$ cat src/rtl/trigger_arbiter_pkg.sv
// Shared definitions for the trigger arbiter and its arbitration sub-block.
// Holds the arbitration mode encoding and the index-width helper.
package trigger_arbiter_pkg;

    typedef enum logic {
        TRIG_RR   = 1'b0,
        TRIG_PRIO = 1'b1
    } trig_mode_e;

    // Index width that never collapses to zero, so a single channel still gets a 1-bit id.
    function automatic int clog2_min1(input int n);
        return (n <= 1) ? 1 : $clog2(n);
    endfunction

endpackage

$ cat src/rtl/trigger_arbiter_rr_arbiter.sv
// Combinational arbiter: picks one request, starting the search at i_ptr (round-robin)
// or at index 0 (fixed priority). Produces the grant as one-hot and as an index.
module rr_arbiter
    import trigger_arbiter_pkg::*;
#(
    parameter int         N    = 4,
    parameter trig_mode_e MODE = TRIG_RR,
    localparam int        IDW  = clog2_min1(N)
) (
    input  logic [N-1:0]   i_req,
    input  logic [IDW-1:0] i_ptr,
    output logic [N-1:0]   o_grant_onehot,
    output logic [IDW-1:0] o_grant_id,
    output logic           o_any
);

    int w_start;
    int w_idx;

    // Walk the requests once, wrapping from N-1 back to 0; the first hit wins.
    always_comb begin
        o_grant_onehot = '0;
        o_grant_id     = '0;
        o_any          = 1'b0;
        w_start        = (MODE == TRIG_PRIO) ? 0 : int'(i_ptr);
        w_idx          = 0;
        for (int k = 0; k < N; k++) begin
            w_idx = w_start + k;
            if (w_idx >= N) begin
                w_idx = w_idx - N;
            end
            if (!o_any && i_req[w_idx]) begin
                o_any                 = 1'b1;
                o_grant_id            = IDW'(w_idx);
                o_grant_onehot[w_idx] = 1'b1;
            end
        end
    end

endmodule

$ cat src/rtl/trigger_arbiter.sv
// Multi-channel trigger counter: per-channel saturating event counters fed by
// per-cycle deltas, with one pending channel issued per cycle through an arbiter.
module trigger_arbiter
    import trigger_arbiter_pkg::*;
#(
    parameter int  NUM_CH  = 4,
    parameter int  CNT_W   = 8,
    parameter int  DELTA_W = 2,
    parameter int  MODE    = 0,
    localparam int ID_W    = clog2_min1(NUM_CH)
) (
    input  logic                      clk,
    input  logic                      rst_n,
    input  logic [NUM_CH*DELTA_W-1:0] delta,
    output logic [NUM_CH-1:0]         delta_ready,
    input  logic                      pop_ready,
    output logic                      pop_valid,
    output logic [ID_W-1:0]           pop_id,
    output logic [NUM_CH-1:0]         pop_onehot,
    output logic [NUM_CH*CNT_W-1:0]   count,
    output logic [NUM_CH-1:0]         overflow
);

    // Handshake: an event leaves on a rising edge where pop_valid && pop_ready; pop_ready
    // alone does nothing, and while pop_valid && !pop_ready the grant is held unchanged.
    // delta_ready[i] high promises channel i can absorb a full DELTA_MAX on the next edge.

    localparam trig_mode_e       ARB_MODE  = (MODE == 1) ? TRIG_PRIO : TRIG_RR;
    localparam logic [CNT_W:0]   CNT_MAX_X = {1'b0, {CNT_W{1'b1}}};
    localparam logic [CNT_W-1:0] READY_LIM = {CNT_W{1'b1}} - CNT_W'({DELTA_W{1'b1}});

    logic [CNT_W-1:0]  r_cnt [NUM_CH];
    logic [NUM_CH-1:0] r_ovf;
    logic [NUM_CH-1:0] r_ready;
    logic              r_pop_valid;
    logic [ID_W-1:0]   r_pop_id;
    logic [NUM_CH-1:0] r_pop_onehot;
    logic [ID_W-1:0]   r_rr_ptr;

    logic              w_pop;
    logic              w_hold;
    logic [NUM_CH-1:0] w_dec;
    logic [CNT_W:0]    w_sum [NUM_CH];
    logic [CNT_W-1:0]  w_new_cnt [NUM_CH];
    logic [NUM_CH-1:0] w_sat;
    logic [NUM_CH-1:0] w_req;
    logic [NUM_CH-1:0] w_ready;
    logic [ID_W-1:0]   w_ptr_nxt;
    logic [NUM_CH-1:0] w_gnt_onehot;
    logic [ID_W-1:0]   w_gnt_id;
    logic              w_gnt_any;
    logic [ID_W-1:0]   w_pop_id_nxt;
    logic [NUM_CH-1:0] w_pop_onehot_nxt;

    assign w_pop  = pop_ready & r_pop_valid;
    assign w_hold = r_pop_valid & ~pop_ready;
    assign w_dec  = w_pop ? r_pop_onehot : '0;

    // The granted channel always holds a nonzero count, so the pop decrement cannot underflow.
    always_comb begin
        for (int i = 0; i < NUM_CH; i++) begin
            w_sum[i] = {1'b0, r_cnt[i]}
                     + {{(CNT_W + 1 - DELTA_W){1'b0}}, delta[i*DELTA_W +: DELTA_W]}
                     - {{CNT_W{1'b0}}, w_dec[i]};
            w_sat[i]     = (w_sum[i] > CNT_MAX_X);
            w_new_cnt[i] = w_sat[i] ? {CNT_W{1'b1}} : w_sum[i][CNT_W-1:0];
            w_req[i]     = (w_new_cnt[i] != '0);
            w_ready[i]   = (w_new_cnt[i] <= READY_LIM);
        end
    end

    always_comb begin
        w_ptr_nxt = r_rr_ptr;
        if (w_pop) begin
            w_ptr_nxt = (r_pop_id == ID_W'(NUM_CH - 1)) ? '0 : r_pop_id + ID_W'(1);
        end
    end

    rr_arbiter #(
        .N    (NUM_CH),
        .MODE (ARB_MODE)
    ) u_arb (
        .i_req          (w_req),
        .i_ptr          (w_ptr_nxt),
        .o_grant_onehot (w_gnt_onehot),
        .o_grant_id     (w_gnt_id),
        .o_any          (w_gnt_any)
    );

    // A stalled grant is kept as-is so a consumer never sees the id change under it.
    always_comb begin
        w_pop_id_nxt     = r_pop_id;
        w_pop_onehot_nxt = w_gnt_onehot;
        if (w_hold) begin
            w_pop_onehot_nxt = r_pop_onehot;
        end else if (w_gnt_any) begin
            w_pop_id_nxt = w_gnt_id;
        end
    end

    always_ff @(posedge clk or negedge rst_n) begin
        if (!rst_n) begin
            for (int i = 0; i < NUM_CH; i++) begin
                r_cnt[i] <= '0;
            end
            r_ovf        <= '0;
            r_ready      <= '1;
            r_pop_valid  <= 1'b0;
            r_pop_id     <= '0;
            r_pop_onehot <= '0;
            r_rr_ptr     <= '0;
        end else begin
            for (int i = 0; i < NUM_CH; i++) begin
                r_cnt[i] <= w_new_cnt[i];
            end
            r_ovf        <= r_ovf | w_sat;
            r_ready      <= w_ready;
            r_pop_valid  <= w_gnt_any;
            r_pop_id     <= w_pop_id_nxt;
            r_pop_onehot <= w_pop_onehot_nxt;
            r_rr_ptr     <= w_ptr_nxt;
        end
    end

    always_comb begin
        count = '0;
        for (int i = 0; i < NUM_CH; i++) begin
            count[i*CNT_W +: CNT_W] = r_cnt[i];
        end
    end

    assign delta_ready = r_ready;
    assign pop_valid   = r_pop_valid;
    assign pop_id      = r_pop_id;
    assign pop_onehot  = r_pop_onehot;
    assign overflow    = r_ovf;

endmodule

$ cat config.mk
export PLATFORM = asap7
export DESIGN_NAME = trigger_arbiter
export DESIGN_NICKNAME = d
export VERILOG_FILES = /design/src/rtl/trigger_arbiter_pkg.sv /design/src/rtl/trigger_arbiter_rr_arbiter.sv /design/src/rtl/trigger_arbiter.sv
export SDC_FILE = /design/constraint.sdc
export NUM_CORES = 1
export LEC_CHECK = 0
export ABC_AREA = 1
export BUFFER_PORTS_ARGS = -buffer_cell BUFx2_ASAP7_75t_R
export CORE_ASPECT_RATIO = 1.25
export CORE_MARGIN = 1
export CORE_UTILIZATION = 55
export CORNER = TC
export DETAILED_ROUTE_END_ITERATION = 10
export PLACE_DENSITY_LB_ADDON = 0.1
export SYNTH_ARGS = -nofsm -noshare
export SYNTH_HDL_FRONTEND = slang
export SYNTH_HIERARCHICAL = 1
export SYNTH_MINIMUM_KEEP_SIZE = 0
export SYNTH_SLANG_ARGS = --single-unit
$ cat constraint.sdc
# times in ps, capacitances in fF
create_clock -name clk -period 1260 [get_ports clk]
set_input_delay 252 -clock clk [delete_from_list [all_inputs] [get_ports clk]]
set_output_delay 252 -clock clk [all_outputs]
set_load 1 [all_outputs]
==> impl_metrics.sql, run 1 <==
INSERT INTO impl_metrics (metric_group, metric, value, unit) VALUES
('worst_hold_path', 'min-delay-start', 'overflow[0]$_DFF_PN0_', ''),
('worst_setup_path', 'critPathCaptureType', 'flop', ''),
('worst_setup_path', 'cp_num_buf_inv', '3', ''),
('worst_setup_path', 'rr_startpoint', 'pop_valid$_DFF_PN0_', ''),
('timing', 'worst_clock_skew', '4.62', 'ps'),
('synthesis', 'syn_area_per_cell', '0.124', 'sq um'),
('clocking', 'clock_tree_from_tritoncts', 'done', ''),
('floorplanning', 'top_level_ports', '58', ''),
('synthesis', 'synthTopCellsByArea', 'DFFASRHQNx1_ASAP7_75t_R (27%), NOR2x1_ASAP7_75t_R (8.9%), NAND2x1_ASAP7_75t_R (7.3%)', ''),
('clocking', 'cts_inserted_buffers', '5', ''),
('worst_hold_path', 'holdCritPathClass', 'flop to flop', ''),
('final_layout', 'fin_nets', '683', ''),
('clocking', 'cts_setup_buffers', '0', ''),
('clocking', 'htree_num_levels', '2', ''),
('worst_setup_path', 'path_delay_family', 'simple AND/OR/NAND/NOR gates', ''),
('synthesis', 'synth_largest_area_cell', 'DFFASRHQNx1_ASAP7_75t_R', ''),
('timing', 'hold_violations', '0', ''),
('synthesis', 'syn_inst', '562', ''),
('clocking', 'worstSkewPairLatency', '61', 'ps'),
('worst_setup_path', 'cp_max_fo', '7', ''),
('grt', 'pin_count_of_the_biggest_net_entering_global_routing', '50', ''),
('synthesis', 'ys_types', '32', ''),
('detailed_routing', 'wl_per_cell', '1.58', 'microns'),
('outcome', 'run_status', 'complete, no violations', ''),
('clocking', 'tritoncts_num_sinks', '49', ''),
('detailed_routing', 'drc', '0', ''),
('detailed_routing', 'detail_route.wirelength', '1190', 'microns'),
('grt', 'grt.overflow.total', '0', ''),
('grt', 'grt_first_pass_wirelength', '2020', 'microns'),
('grt', 'gr-usage-all-layers', '0.0866', ''),
('timing', 'whs', '54.6', 'ps'),
('floorplanning', 'design.die.area', '176', 'sq um'),
('timing', 'slew_violations', '0', ''),
('synthesis', 'synthArstFlopShare', '1.00', ''),
('final_layout', 'area_delta_synth_final', '12.2', '%'),
('floorplanning', 'initial_core_util', '0.561', ''),
('placed_design', 'dpl_cell_area', '77.1', 'sq um'),
('detailed_routing', 'drt_iter0_drc', '79', ''),
('job', 'max_cap_violations', '0', ''),
('worst_setup_path', 'nature_of_the_critical_path_startpoint', 'input pin', ''),
('clocking', 'cts-root-to-sink-buffers', '2', ''),
('worst_setup_path', 'worstPathRequired', '1302', 'ps'),
('detailed_routing', 'vias', '4486', ''),
('timing', 'timing.final.setup_violations', '0', ''),
('timing', 'fmax', '1270', 'MHz'),
('synthesis', 'synth_simple_gate_area_frac', '0.304', ''),
('timing', 'timing.final.crit_share', '0.627', ''),
('synthesis', 'post-synth-top-count-cell', 'INVx1_ASAP7_75t_R', ''),
('floorplanning', 'rows', '46', ''),
('final_layout', 'final_layout_size_suffix_gt1_frac', '0.242', ''),
('timing', 'setup-tns-final', '0', 'ps'),
('timing', 'timing.slew.headroom', '0.369', ''),
('detailed_routing', 'avgViaCountPerCell', '5.93', ''),
('synthesis', 'post_synth_instance_area', '69.6', 'sq um'),
('worst_setup_path', 'cp_slowest_stage_delay', '50', 'ps'),
('worst_setup_path', 'critPathArrivalTime', '833', 'ps'),
('synthesis', 'post-synth-top-area-fraction', '0.267', ''),
('worst_setup_path', 'critical_path.startpoint', 'pop_ready', ''),
('synthesis', 'ys.flop_type', 'DFFASRHQNx1_ASAP7_75t_R', ''),
('worst_setup_path', 'path_cells', 'BUFx2 -> NAND2x1 -> NOR2x1 -> XOR2x2 -> OR2x2 -> FAx1 -> FAx1 -> INVx1 -> NAND2x1 -> OAI21x1 -> XOR2x2 -> AOI21x1 -> NAND2x1 -> NOR2x1 -> NAND2x1 -> INVx1 -> NAND2x1 -> NAND2x1 -> NAND2x1 -> AOI21x1 -> NAND2x2 -> NAND2x1 -> AND3x1 -> AO21x1', ''),
('synthesis', 'share_of_synthesized_cell_area_in_full_adder_half_adder_and_majority_cells', '0.0235', ''),
('floorplanning', 'die_h', '14.6', 'microns'),
('worst_setup_path', 'critical_path_s_most_frequent_cell', 'NAND2x1_ASAP7_75t_R', ''),
('placed_design', 'place.port_buffers', '57', ''),
('placed_design', 'detailedPlacementHpwl', '992', 'microns'),
('detailed_routing', 'postRouteAntennaNets', '0', ''),
('worst_setup_path', 'critical-path-slowest-cell', 'AOI21x1_ASAP7_75t_R', ''),
('worst_setup_path', 'critPathKind', 'input pin to flop', ''),
('final_layout', 'finish.instance_area', '78.0', 'sq um'),
('detailed_routing', 'first_pass_detailed_route_iteration_total', '2', ''),
('grt', 'grt_pass1_vias', '4514', '');
flip-flops by register name (all words and copies together) (netlist names):
register and cells:
count 32, delta_ready 4, overflow 4, pop_onehot 4
pop_id 2, r_rr_ptr 2, pop_valid 1
path summary, 6_finish.rpt:
path                                             to  slack (ps)  depth (start not counted)
hold / removal                overflow[0]$_DFF_PN0_          55                          1
setup reg to reg              pop_id[0]$_DFFE_PN0P_         591                         24
min in group asynchronous       count[21]$_DFF_PN0_         223                          2
setup / recovery              pop_id[1]$_DFFE_PN0P_         470                         24
hold reg to reg               overflow[0]$_DFF_PN0_          55                          1
max in group asynchronous  delta_ready[0]$_DFF_PN1_         952                          2
through the flow:
| stage | instances | setup WS, ps |
|---|---|---|
| after floorplan | 610 | 483 |
| after global placement | 749 | 421 |
| after detailed placement | 749 | 413 |
| after CTS | 757 | 473 |
| after global routing | 757 | 448 |
| final | 757 | 470 |
cell usage in the layout, fill, tap and decap left out, types with 6 or more instances in the layout:
master	Yosys	final
DFFASRHQNx1_ASAP7_75t_R	49	49
NAND2x2_ASAP7_75t_R	10	10
AND2x2_ASAP7_75t_R	12	12
XNOR2x2_ASAP7_75t_R	19	19
INVx2_ASAP7_75t_R	6	6
INVx1_ASAP7_75t_R	113	113
AOI21x1_ASAP7_75t_R	43	43
BUFx2_ASAP7_75t_R	2	58
XOR2x2_ASAP7_75t_R	31	31
NAND2x1_ASAP7_75t_R	58	58
OR2x2_ASAP7_75t_R	7	7
NOR2x1_ASAP7_75t_R	71	71
NAND3x1_ASAP7_75t_R	25	25
AO21x1_ASAP7_75t_R	30	30
OAI21x1_ASAP7_75t_R	35	35
FAx1_ASAP7_75t_R	8	8
TIEHIx1_ASAP7_75t_R	1	49
NOR3x1_ASAP7_75t_R	7	7
metal layers:
metal	GRT usage	vias to the layer above	wire, microns
M6	0	0	0
M3	0.202	153	667
M7	0	-	0
M5	0.0195	0	27
M4	0.0210	29	67
M1	-	1841	-
M2	0.172	2463	431
cell families after synthesis:
kind of cell | Yosys count
AOI/OAI and AO/OA | 112
buffers and inverters | 133
DFF | 49
other | 1
xor gates and xnor gates | 55
and+or+nand+nor | 204
adders and majority gates | 8
layout make-up:
type	count	area [sq um]
fillers	738	46.0
clock inverters	1	0.117
well taps	92	2.68
inverters	122	5.54
repair buffers	58	4.24
clock buffers	7	0.787
multi-input cells	379	43.9
flip-flops and latches	49	18.6
tie cells	49	2.14
Power of run 1 is left out: the tool's default activity adds up to more than one toggle a clock period on the data nets, which glitch-free logic cannot reach.
==> run 2, diff against run 1 <==
ABC_AREA = 0   (was 1)
clock period = 760 ps   (was 1260 ps; I/O delays follow)
==> run 2 against run 1 <==
Effect of this change:
- critical path depth decreased by 7
- count of clock-buffer cells in the layout down 1
- global-route usage shrank 0.41 points
==> impl_metrics.sql, run 2 <==
INSERT INTO impl_metrics (metric_group, metric, value, unit) VALUES
('final_layout', 'final_layout_size_suffix_gt1_frac', '0.331', ''),
('synthesis', 'post-synth-top-count-cell', 'INVx1_ASAP7_75t_R', ''),
('worst_setup_path', 'path_delay_family', 'simple AND/OR/NAND/NOR gates', ''),
('synthesis', 'synthTopCellsByArea', 'DFFASRHQNx1_ASAP7_75t_R (36%), XNOR2x2_ASAP7_75t_R (9.6%), NAND2x1_ASAP7_75t_R (5.7%)', ''),
('worst_hold_path', 'min-delay-start', 'overflow[0]$_DFF_PN0_', ''),
('synthesis', 'ys_ff_latch', '49', ''),
('synthesis', 'ys.flop_type', 'DFFASRHQNx1_ASAP7_75t_R', ''),
('worst_hold_path', 'whs_endpoint', 'overflow[0]$_DFF_PN0_', ''),
('timing', 'slew_violations', '0', ''),
('detailed_routing', 'first_pass_detailed_route_iteration_total', '4', ''),
('floorplanning', 'top_level_ports', '58', ''),
('worst_setup_path', 'critical-path-slowest-cell', 'FAx1_ASAP7_75t_R', ''),
('timing', 'timing.final.crit_share', '0.831', ''),
('floorplanning', 'initial_core_util', '0.570', ''),
('clocking', 'worstSkewPairLatency', '58', 'ps'),
('final_layout', 'most-common-layout-cells', 'BUFx2_ASAP7_75t_R (62), INVx1_ASAP7_75t_R (59), DFFASRHQNx1_ASAP7_75t_R (49), TIEHIx1_ASAP7_75t_R (49), NAND2x1_ASAP7_75t_R (34)', ''),
('timing', 'setup-tns-final', '0', 'ps'),
('floorplanning', 'design.die.area', '137', 'sq um'),
('final_layout', 'instances_no_fill', '562', ''),
('power', 'comb_power_share', '0.654', ''),
('power', 'share_clk_of_total_power', '0.061', ''),
('grt', 'gr-usage-all-layers', '0.0826', ''),
('timing', 'final.min_clock_period', '632', 'ps'),
('detailed_routing', 'drc', '0', ''),
('clocking', 'cts_setup_buffers', '0', ''),
('timing', 'worst_clock_skew', '5.61', 'ps'),
('worst_setup_path', 'worstPathRequired', '801', 'ps'),
('worst_setup_path', 'rr_startpoint', 'pop_valid$_DFF_PN0_', ''),
('timing', 'fmax', '1580', 'MHz'),
('clocking', 'htree_num_levels', '2', ''),
('synthesis', 'post-synth-top-area-fraction', '0.358', ''),
('outcome', 'run_status', 'complete, no violations', ''),
('worst_setup_path', 'critPathCaptureType', 'flop', ''),
('power', 'vdd_ir_drop_max', '2.89', 'mV'),
('floorplanning', 'core_area', '91.0', 'sq um'),
('worst_setup_path', 'critPathKind', 'input pin to flop', ''),
('timing', 'timing.slew.headroom', '0.528', ''),
('synthesis', 'syn_inst', '379', ''),
('placed_design', 'dp_cells', '554', ''),
('final_layout', 'final.fill_count', '529', ''),
('worst_setup_path', 'path_cells', 'BUFx2 -> AND3x1 -> XNOR2x2 -> NAND2x1 -> FAx1 -> FAx1 -> INVx1 -> AND3x1 -> AO32x1 -> XNOR2x2 -> AND3x1 -> NAND3x1 -> INVx1 -> AO221x1 -> AOI22x1 -> AND3x1 -> AO21x1', ''),
('clocking', 'cts.hold.buffers_added', '0', ''),
('worst_setup_path', 'nature_of_the_critical_path_startpoint', 'input pin', ''),
('timing', 'hold_violations', '0', ''),
('worst_setup_path', 'cp_num_buf_inv', '3', ''),
('worst_setup_path', 'cp_slowest_stage_delay', '53', 'ps'),
('timing', 'timing.final.setup_violations', '0', ''),
('synthesis', 'ys_seq_area_frac', '0.358', ''),
('worst_setup_path', 'worstRegToRegCells', '17', ''),
('final_layout', 'antenna-diode-count', '0', ''),
('placed_design', 'detailedPlacementHpwl', '725', 'microns'),
('final_layout', 'largest_register_ff_count', '32', ''),
('synthesis', 'syn_area_per_cell', '0.137', 'sq um'),
('synthesis', 'ys.warnings.count', '33', ''),
('grt', 'pin_count_of_the_biggest_net_entering_global_routing', '50', ''),
('clocking', 'post_cts_gate_resize_count', '0', ''),
('final_layout', 'mostFrequentLayoutCell', 'BUFx2_ASAP7_75t_R', ''),
('power', 'power.share.switching', '0.444', ''),
('worst_setup_path', 'cp_max_fo', '6', ''),
('detailed_routing', 'vias', '3537', ''),
('clocking', 'clk_pin_slew_worst_paths', '45', 'ps'),
('timing', 'tightestPinTransition', '151', 'ps'),
('final_layout', 'area_delta_synth_final', '15.9', '%'),
('grt', 'grt_first_pass_wirelength', '1500', 'microns'),
('worst_setup_path', 'critical_path.startpoint', 'pop_ready', ''),
('synthesis', 'synthArstFlopShare', '1.00', ''),
('worst_setup_path', 'critPathArrivalTime', '672', 'ps'),
('grt', 'grt_pass1_vias', '3424', ''),
('final_layout', 'fin_nets', '502', ''),
('synthesis', 'ys_types', '46', ''),
('clocking', 'cts_root_buf', 'BUFx2_ASAP7_75t_R', ''),
('synthesis', 'synthTopCellsByCount', 'INVx1_ASAP7_75t_R (59), DFFASRHQNx1_ASAP7_75t_R (49), NAND2x1_ASAP7_75t_R (34), XNOR2x2_ASAP7_75t_R (31), AO21x1_ASAP7_75t_R (24)', ''),
('detailed_routing', 'detail_route.wirelength', '896', 'microns'),
('worst_setup_path', 'worstReg2RegEnd', 'pop_id[0]$_DFFE_PN0P_', ''),
('power', 'leakage', '39.0', 'nW'),
('final_layout', 'finish.instance_area', '60.1', 'sq um'),
('worst_setup_path', 'worst-r2r-setup-slack', '131', 'ps'),
('placed_design', 'dpl_cell_area', '59.4', 'sq um'),
('clocking', 'tritoncts_num_sinks', '49', ''),
('clocking', 'clock_tree_from_tritoncts', 'done', ''),
('job', 'max_cap_violations', '0', ''),
('worst_setup_path', 'critical_path_s_most_frequent_cell', 'AND3x1_ASAP7_75t_R', ''),
('power', 'powerDensity', '10400', 'mW/mm^2'),
('floorplanning', 'rows', '39', ''),
('detailed_routing', 'postRouteAntennaNets', '0', ''),
('detailed_routing', 'avgViaCountPerCell', '6.29', ''),
('clocking', 'cts_inserted_buffers', '5', ''),
('floorplanning', 'die_h', '12.9', 'microns'),
('synthesis', 'post_synth_instance_area', '51.8', 'sq um'),
('power', 'p_seq_frac', '0.286', ''),
('worst_hold_path', 'holdCritPathClass', 'flop to flop', ''),
('worst_hold_path', 'holdPathStages', '1', ''),
('placed_design', 'place.port_buffers', '57', ''),
('power', 'internal_power', '0.000348', 'W'),
('timing', 'rsz0062_at_grt', 'no', ''),
('detailed_routing', 'wl_per_cell', '1.59', 'microns'),
('floorplanning', 'die_x', '10.7', 'microns'),
('detailed_routing', 'drt_iter0_drc', '115', ''),
('clocking', 'cts-root-to-sink-buffers', '2', ''),
('synthesis', 'synth_largest_area_cell', 'DFFASRHQNx1_ASAP7_75t_R', ''),
('placed_design', 'gp_congestion', '0.525', ''),
('grt', 'grt.overflow.total', '0', ''),
('power', 'switchingPower', '0.000279', 'W');
-- run 2: cell types whose count changed in the layout (fill, tap and decap cells not counted), moves of 11 or more --
cell,change
NAND2x1_ASAP7_75t_R,-24
AND3x1_ASAP7_75t_R,+13
NAND3x1_ASAP7_75t_R,-19
XOR2x2_ASAP7_75t_R,-26
AOI21x1_ASAP7_75t_R,-37
XNOR2x2_ASAP7_75t_R,+12
OA21x2_ASAP7_75t_R,+11
OAI21x1_ASAP7_75t_R,-29
INVx1_ASAP7_75t_R,-54
NOR2x1_ASAP7_75t_R,-53
-- run 2: layout make-up --
class,count,area [sq um],share of cell area
well taps,78,2.27,0.0379
inverters,73,3.53,0.0587
clock inverters,2,0.146,0.00243
multi-input cells,247,28.6,0.476
clock buffers,6,0.569,0.00946
flip-flops and latches,49,18.6,0.309
tie cells,49,2.14,0.0357
repair buffers,58,4.24,0.0706
-- run 2: power by group through the flow --
stage / combinational [W] / clock (W) / sequential (W)
finish: 0.000410 / 0.0000379 / 0.000179
global route: 0.000433 / 0.0000414 / 0.000183
CTS: 0.000412 / 0.0000389 / 0.000179
detailed placement: 0.000411 / 0 / 0.000183
floorplan: 0.000360 / 0 / 0.000172
global placement: 0.000408 / 0 / 0.000182
-- run 2: worst max path at each step --
stage          cells after the start                    end  slack (ps)
4_1_cts                           17  pop_id[0]$_DFFE_PN0P_         131
5_1_grt                           17  pop_id[0]$_DFFE_PN0P_         103
2_1_floorplan                     16  pop_id[0]$_DFFE_PN0P_         136
3_5_place_dp                      17  pop_id[0]$_DFFE_PN0P_          70
6_report                          17  pop_id[0]$_DFFE_PN0P_         128
3_3_place_gp                      17  pop_id[0]$_DFFE_PN0P_          77
-- run 2: metal layers --
layer  global-route usage  routed length, microns
M2                  0.166                     300
M3                  0.187                     496
M4                 0.0219                      64
M5                 0.0240                      34
M6                      0                       0
M7                      0                       0
-- run 2: stage by stage --
stage          worst slack [ps]  utilization  power, W  hold WS [ps]
2_1_floorplan               136            -  0.000532          53.8
3_3_place_gp               76.8        0.653  0.000590          55.1
3_5_place_dp               70.0        0.653  0.000593          55.6
4_1_cts                     131        0.660  0.000631          54.1
5_1_grt                     103        0.660  0.000657          55.0
6_report                    128        0.660  0.000627          53.7
-- run 2: logic make-up (layout without fill, tap and decap cells) --
group / count (synthesis) / after routing / synth area share
AOI/OAI and AO/OA: 71 / 71 / 0.156
xor gates and xnor gates: 36 / 36 / 0.111
adders and majority gates: 8 / 8 / 0.0315
buffers and inverters: 82 / 139 / 0.0889
DFF: 49 / 49 / 0.358
other: 1 / 49 / 0.000844
and+or+nand+nor: 132 / 132 / 0.253
Note: power is estimated with default switching activity, not from simulation.
==> run 3, diff against run 2 <==
CORE_UTILIZATION = 53   (was 55)
clock period = 560 ps   (was 760 ps; I/O delays follow)
==> run 3 against run 2 <==
Effect of this change:
- flip-flop and latch count unchanged
- global-route usage is 0.60 points higher
- register-to-register slack worse by 110 ps
- critical endpoint is now pop_id[1]$_DFFE_PN0P_
- highest routed layer unchanged
- critical path type is now flop to flop
- first-iteration DRC count is 12% lower
- worst hold slack better by 1.5 ps
- critical path depth down 1
==> impl_metrics.sql, run 3 (synthesis gave the netlist of run 2 again) <==
INSERT INTO impl_metrics (metric_group, metric, value, unit) VALUES
('outcome', 'run_status', 'complete, no violations', ''),
('timing', 'timing.final.setup_violations', '0', ''),
('power', 'vdd_ir_drop_max', '4.74', 'mV'),
('worst_setup_path', 'critPathKind', 'flop to flop', ''),
('detailed_routing', 'm3WireLength', '550', 'microns'),
('floorplanning', 'top_level_ports', '58', ''),
('detailed_routing', 'avgViaCountPerCell', '6.28', ''),
('power', 'power.share.switching', '0.415', ''),
('grt', 'grt_first_pass_wirelength', '1660', 'microns'),
('power', 'comb_power_share', '0.679', ''),
('timing', 'slew_violations', '0', ''),
('power', 'leakage', '47.1', 'nW'),
('final_layout', 'area_delta_synth_final', '26.2', '%'),
('grt', 'grt_pass1_vias', '3811', ''),
('power', 'internal_power', '0.000572', 'W'),
('detailed_routing', 'vias', '3867', ''),
('placed_design', 'place.port_buffers', '57', ''),
('final_layout', 'largest_register_ff_count', '32', ''),
('worst_setup_path', 'nature_of_the_critical_path_startpoint', 'flop', ''),
('floorplanning', 'rows', '40', ''),
('grt', 'pin_count_of_the_biggest_net_entering_global_routing', '36', ''),
('power', 'powerDensity', '15000', 'mW/mm^2'),
('clocking', 'htree_num_levels', '2', ''),
('placed_design', 'detailedPlacementHpwl', '793', 'microns'),
('clocking', 'tritoncts_num_sinks', '49', ''),
('timing', 'worst_clock_skew', '4.53', 'ps'),
('timing', 'setup-tns-final', '0', 'ps'),
('floorplanning', 'die_x', '10.8', 'microns'),
('placed_design', 'gp_congestion', '0.537', ''),
('placed_design', 'dp_cells', '605', ''),
('worst_hold_path', 'holdCritPathClass', 'flop to flop', ''),
('detailed_routing', 'drc', '0', ''),
('detailed_routing', 'detail_route.wirelength', '985', 'microns'),
('final_layout', 'mostFrequentLayoutCell', 'BUFx2_ASAP7_75t_R', ''),
('floorplanning', 'die_h', '13.1', 'microns'),
('clocking', 'cts_root_buf', 'BUFx4_ASAP7_75t_R', ''),
('worst_setup_path', 'cp_max_fo', '6', ''),
('grt', 'grt.overflow.total', '0', ''),
('worst_setup_path', 'worstPathRequired', '604', 'ps'),
('timing', 'timing.final.crit_share', '0.963', ''),
('worst_setup_path', 'critPathCaptureType', 'flop', ''),
('floorplanning', 'core_area', '95.1', 'sq um'),
('clocking', 'cts_inserted_buffers', '5', ''),
('power', 'power_total', '0.000978', 'W'),
('clocking', 'clk_pin_slew_worst_paths', '27', 'ps'),
('detailed_routing', 'drt_iter0_drc', '101', ''),
('power', 'switchingPower', '0.000406', 'W'),
('timing', 'hold_violations', '0', ''),
('job', 'max_cap_violations', '0', ''),
('floorplanning', 'design.die.area', '142', 'sq um'),
('final_layout', 'instances_no_fill', '616', ''),
('clocking', 'worstSkewPairLatency', '59', 'ps'),
('detailed_routing', 'first_pass_detailed_route_iteration_total', '4', ''),
('final_layout', 'antenna-diode-count', '0', ''),
('final_layout', 'most-common-layout-cells', 'BUFx2_ASAP7_75t_R (57), INVx1_ASAP7_75t_R (56), BUFx3_ASAP7_75t_R (53)', ''),
('clocking', 'cts-root-to-sink-buffers', '2', ''),
('worst_setup_path', 'critPathArrivalTime', '583', 'ps'),
('timing', 'timing.slew.headroom', '0.457', ''),
('floorplanning', 'initial_core_util', '0.545', ''),
('grt', 'gr-usage-all-layers', '0.0886', ''),
('detailed_routing', 'wl_per_cell', '1.60', 'microns'),
('timing', 'tightestPinTransition', '174', 'ps'),
('final_layout', 'final_layout_size_suffix_gt1_frac', '0.405', ''),
('power', 'p_seq_frac', '0.251', ''),
('timing', 'final.min_clock_period', '539', 'ps'),
('clocking', 'clock_tree_from_tritoncts', 'done', ''),
('detailed_routing', 'postRouteAntennaNets', '0', ''),
('detailed_routing', 'wl_m2', '328', 'microns'),
('timing', 'fmax', '1850', 'MHz'),
('final_layout', 'fin_nets', '554', ''),
('power', 'share_clk_of_total_power', '0.070', ''),
('detailed_routing', 'm4_wirelength', '61', 'microns');
[run 3: cell count changes in the layout (fill, tap and decap cells not counted)]
cell                 delta
BUFx3_ASAP7_75t_R      +52
INVx3_ASAP7_75t_R       -2
AND5x1_ASAP7_75t_R      -1
BUFx4_ASAP7_75t_R       +5
INVx1_ASAP7_75t_R       -3
BUFx2_ASAP7_75t_R       -5
AND5x2_ASAP7_75t_R      +1
BUFx8_ASAP7_75t_R       +2
INVx2_ASAP7_75t_R       +3
NAND3x2_ASAP7_75t_R     +1
NAND3x1_ASAP7_75t_R     -1
[run 3: power by group through the flow]
| stage | logic (W) | registers [W] | clock network, W |
|---|---|---|---|
| floorplan | 0.000495 | 0.000233 | 0 |
| global placement | 0.000656 | 0.000248 | 0 |
| detailed placement | 0.000660 | 0.000249 | 0 |
| CTS | 0.000664 | 0.000245 | 0.0000701 |
| global route | 0.000697 | 0.000250 | 0.0000724 |
| finish | 0.000665 | 0.000245 | 0.0000685 |
[run 3: cell type report]
cell class                 instances  area, sq um
clock buffer                       8         1.06
fill                             548         29.7
inverter                          73         3.57
multi-input combinational        247         28.9
sequential                        49         18.6
tap                               80         2.33
tie                               49         2.14
timing repair buffer             110         8.79
[run 3: final timing paths]
| kind | start | to | slack [ps] | depth (start not counted) |
|---|---|---|---|---|
| worst max-delay path | pop_valid$_DFF_PN0_ | pop_id[1]$_DFFE_PN0P_ | 21 | 16 |
| worst min-delay path | overflow[0]$_DFF_PN0_ | overflow[0]$_DFF_PN0_ | 55 | 1 |
| worst max register to register | pop_valid$_DFF_PN0_ | pop_id[1]$_DFFE_PN0P_ | 21 | 16 |
| min in group asynchronous | rst_n | count[9]$_DFF_PN0_ | 76 | 1 |
| max in group asynchronous | rst_n | overflow[2]$_DFF_PN0_ | 390 | 2 |
| worst min register to register | overflow[0]$_DFF_PN0_ | overflow[0]$_DFF_PN0_ | 55 | 1 |
[run 3: repair_timing]
item	CTS	global route
pin swaps	1	6
setup buffers	0	3
setup endpoints to repair	2	6
resized for setup	0	1
cloned	0	0
hold buffers	0	0
[run 3: routing by layer]
| layer | track usage | vias to the layer above | part of all wire |
|---|---|---|---|
| M3 | 0.211 | 175 | 0.56 |
| M4 | 0.0217 | 53 | 0.062 |
| M6 | 0 | 0 | 0 |
| M1 | - | 1507 | - |
| M2 | 0.165 | 2132 | 0.33 |
| M7 | 0 | - | 0 |
| M5 | 0.0307 | 0 | 0.046 |
[run 3: worst max-delay path, stage by stage (launching register included)]
cell and delay, ps:
DFFASRHQNx1_ASAP7_75t_R 68, INVx2_ASAP7_75t_R 21, NAND2x1_ASAP7_75t_R 20, OR3x1_ASAP7_75t_R 32, AND3x1_ASAP7_75t_R 20, FAx1_ASAP7_75t_R 28
INVx1_ASAP7_75t_R 24, FAx1_ASAP7_75t_R 47, INVx1_ASAP7_75t_R 22, AND5x1_ASAP7_75t_R 26, AO21x1_ASAP7_75t_R 23, XNOR2x2_ASAP7_75t_R 31
INVx1_ASAP7_75t_R 8, OR5x1_ASAP7_75t_R 54, OR4x1_ASAP7_75t_R 54, NAND2x1_ASAP7_75t_R 22, OA21x2_ASAP7_75t_R 24
[run 3: metrics by stage]
stage / instance area (sq um) / util / setup slack [ps] / hold slack, ps
6_report: 65.4 / 0.688 / 20.6 / 55.2
5_1_grt: 65.4 / 0.688 / -0.167 / 57.4
4_1_cts: 65.1 / 0.685 / 2.30 / 55.1
3_5_place_dp: 64.0 / 0.674 / -40.6 / 56.0
3_3_place_gp: 64.0 / 0.674 / -31.0 / 55.1
2_1_floorplan: 54.3 / - / -20.0 / 53.8
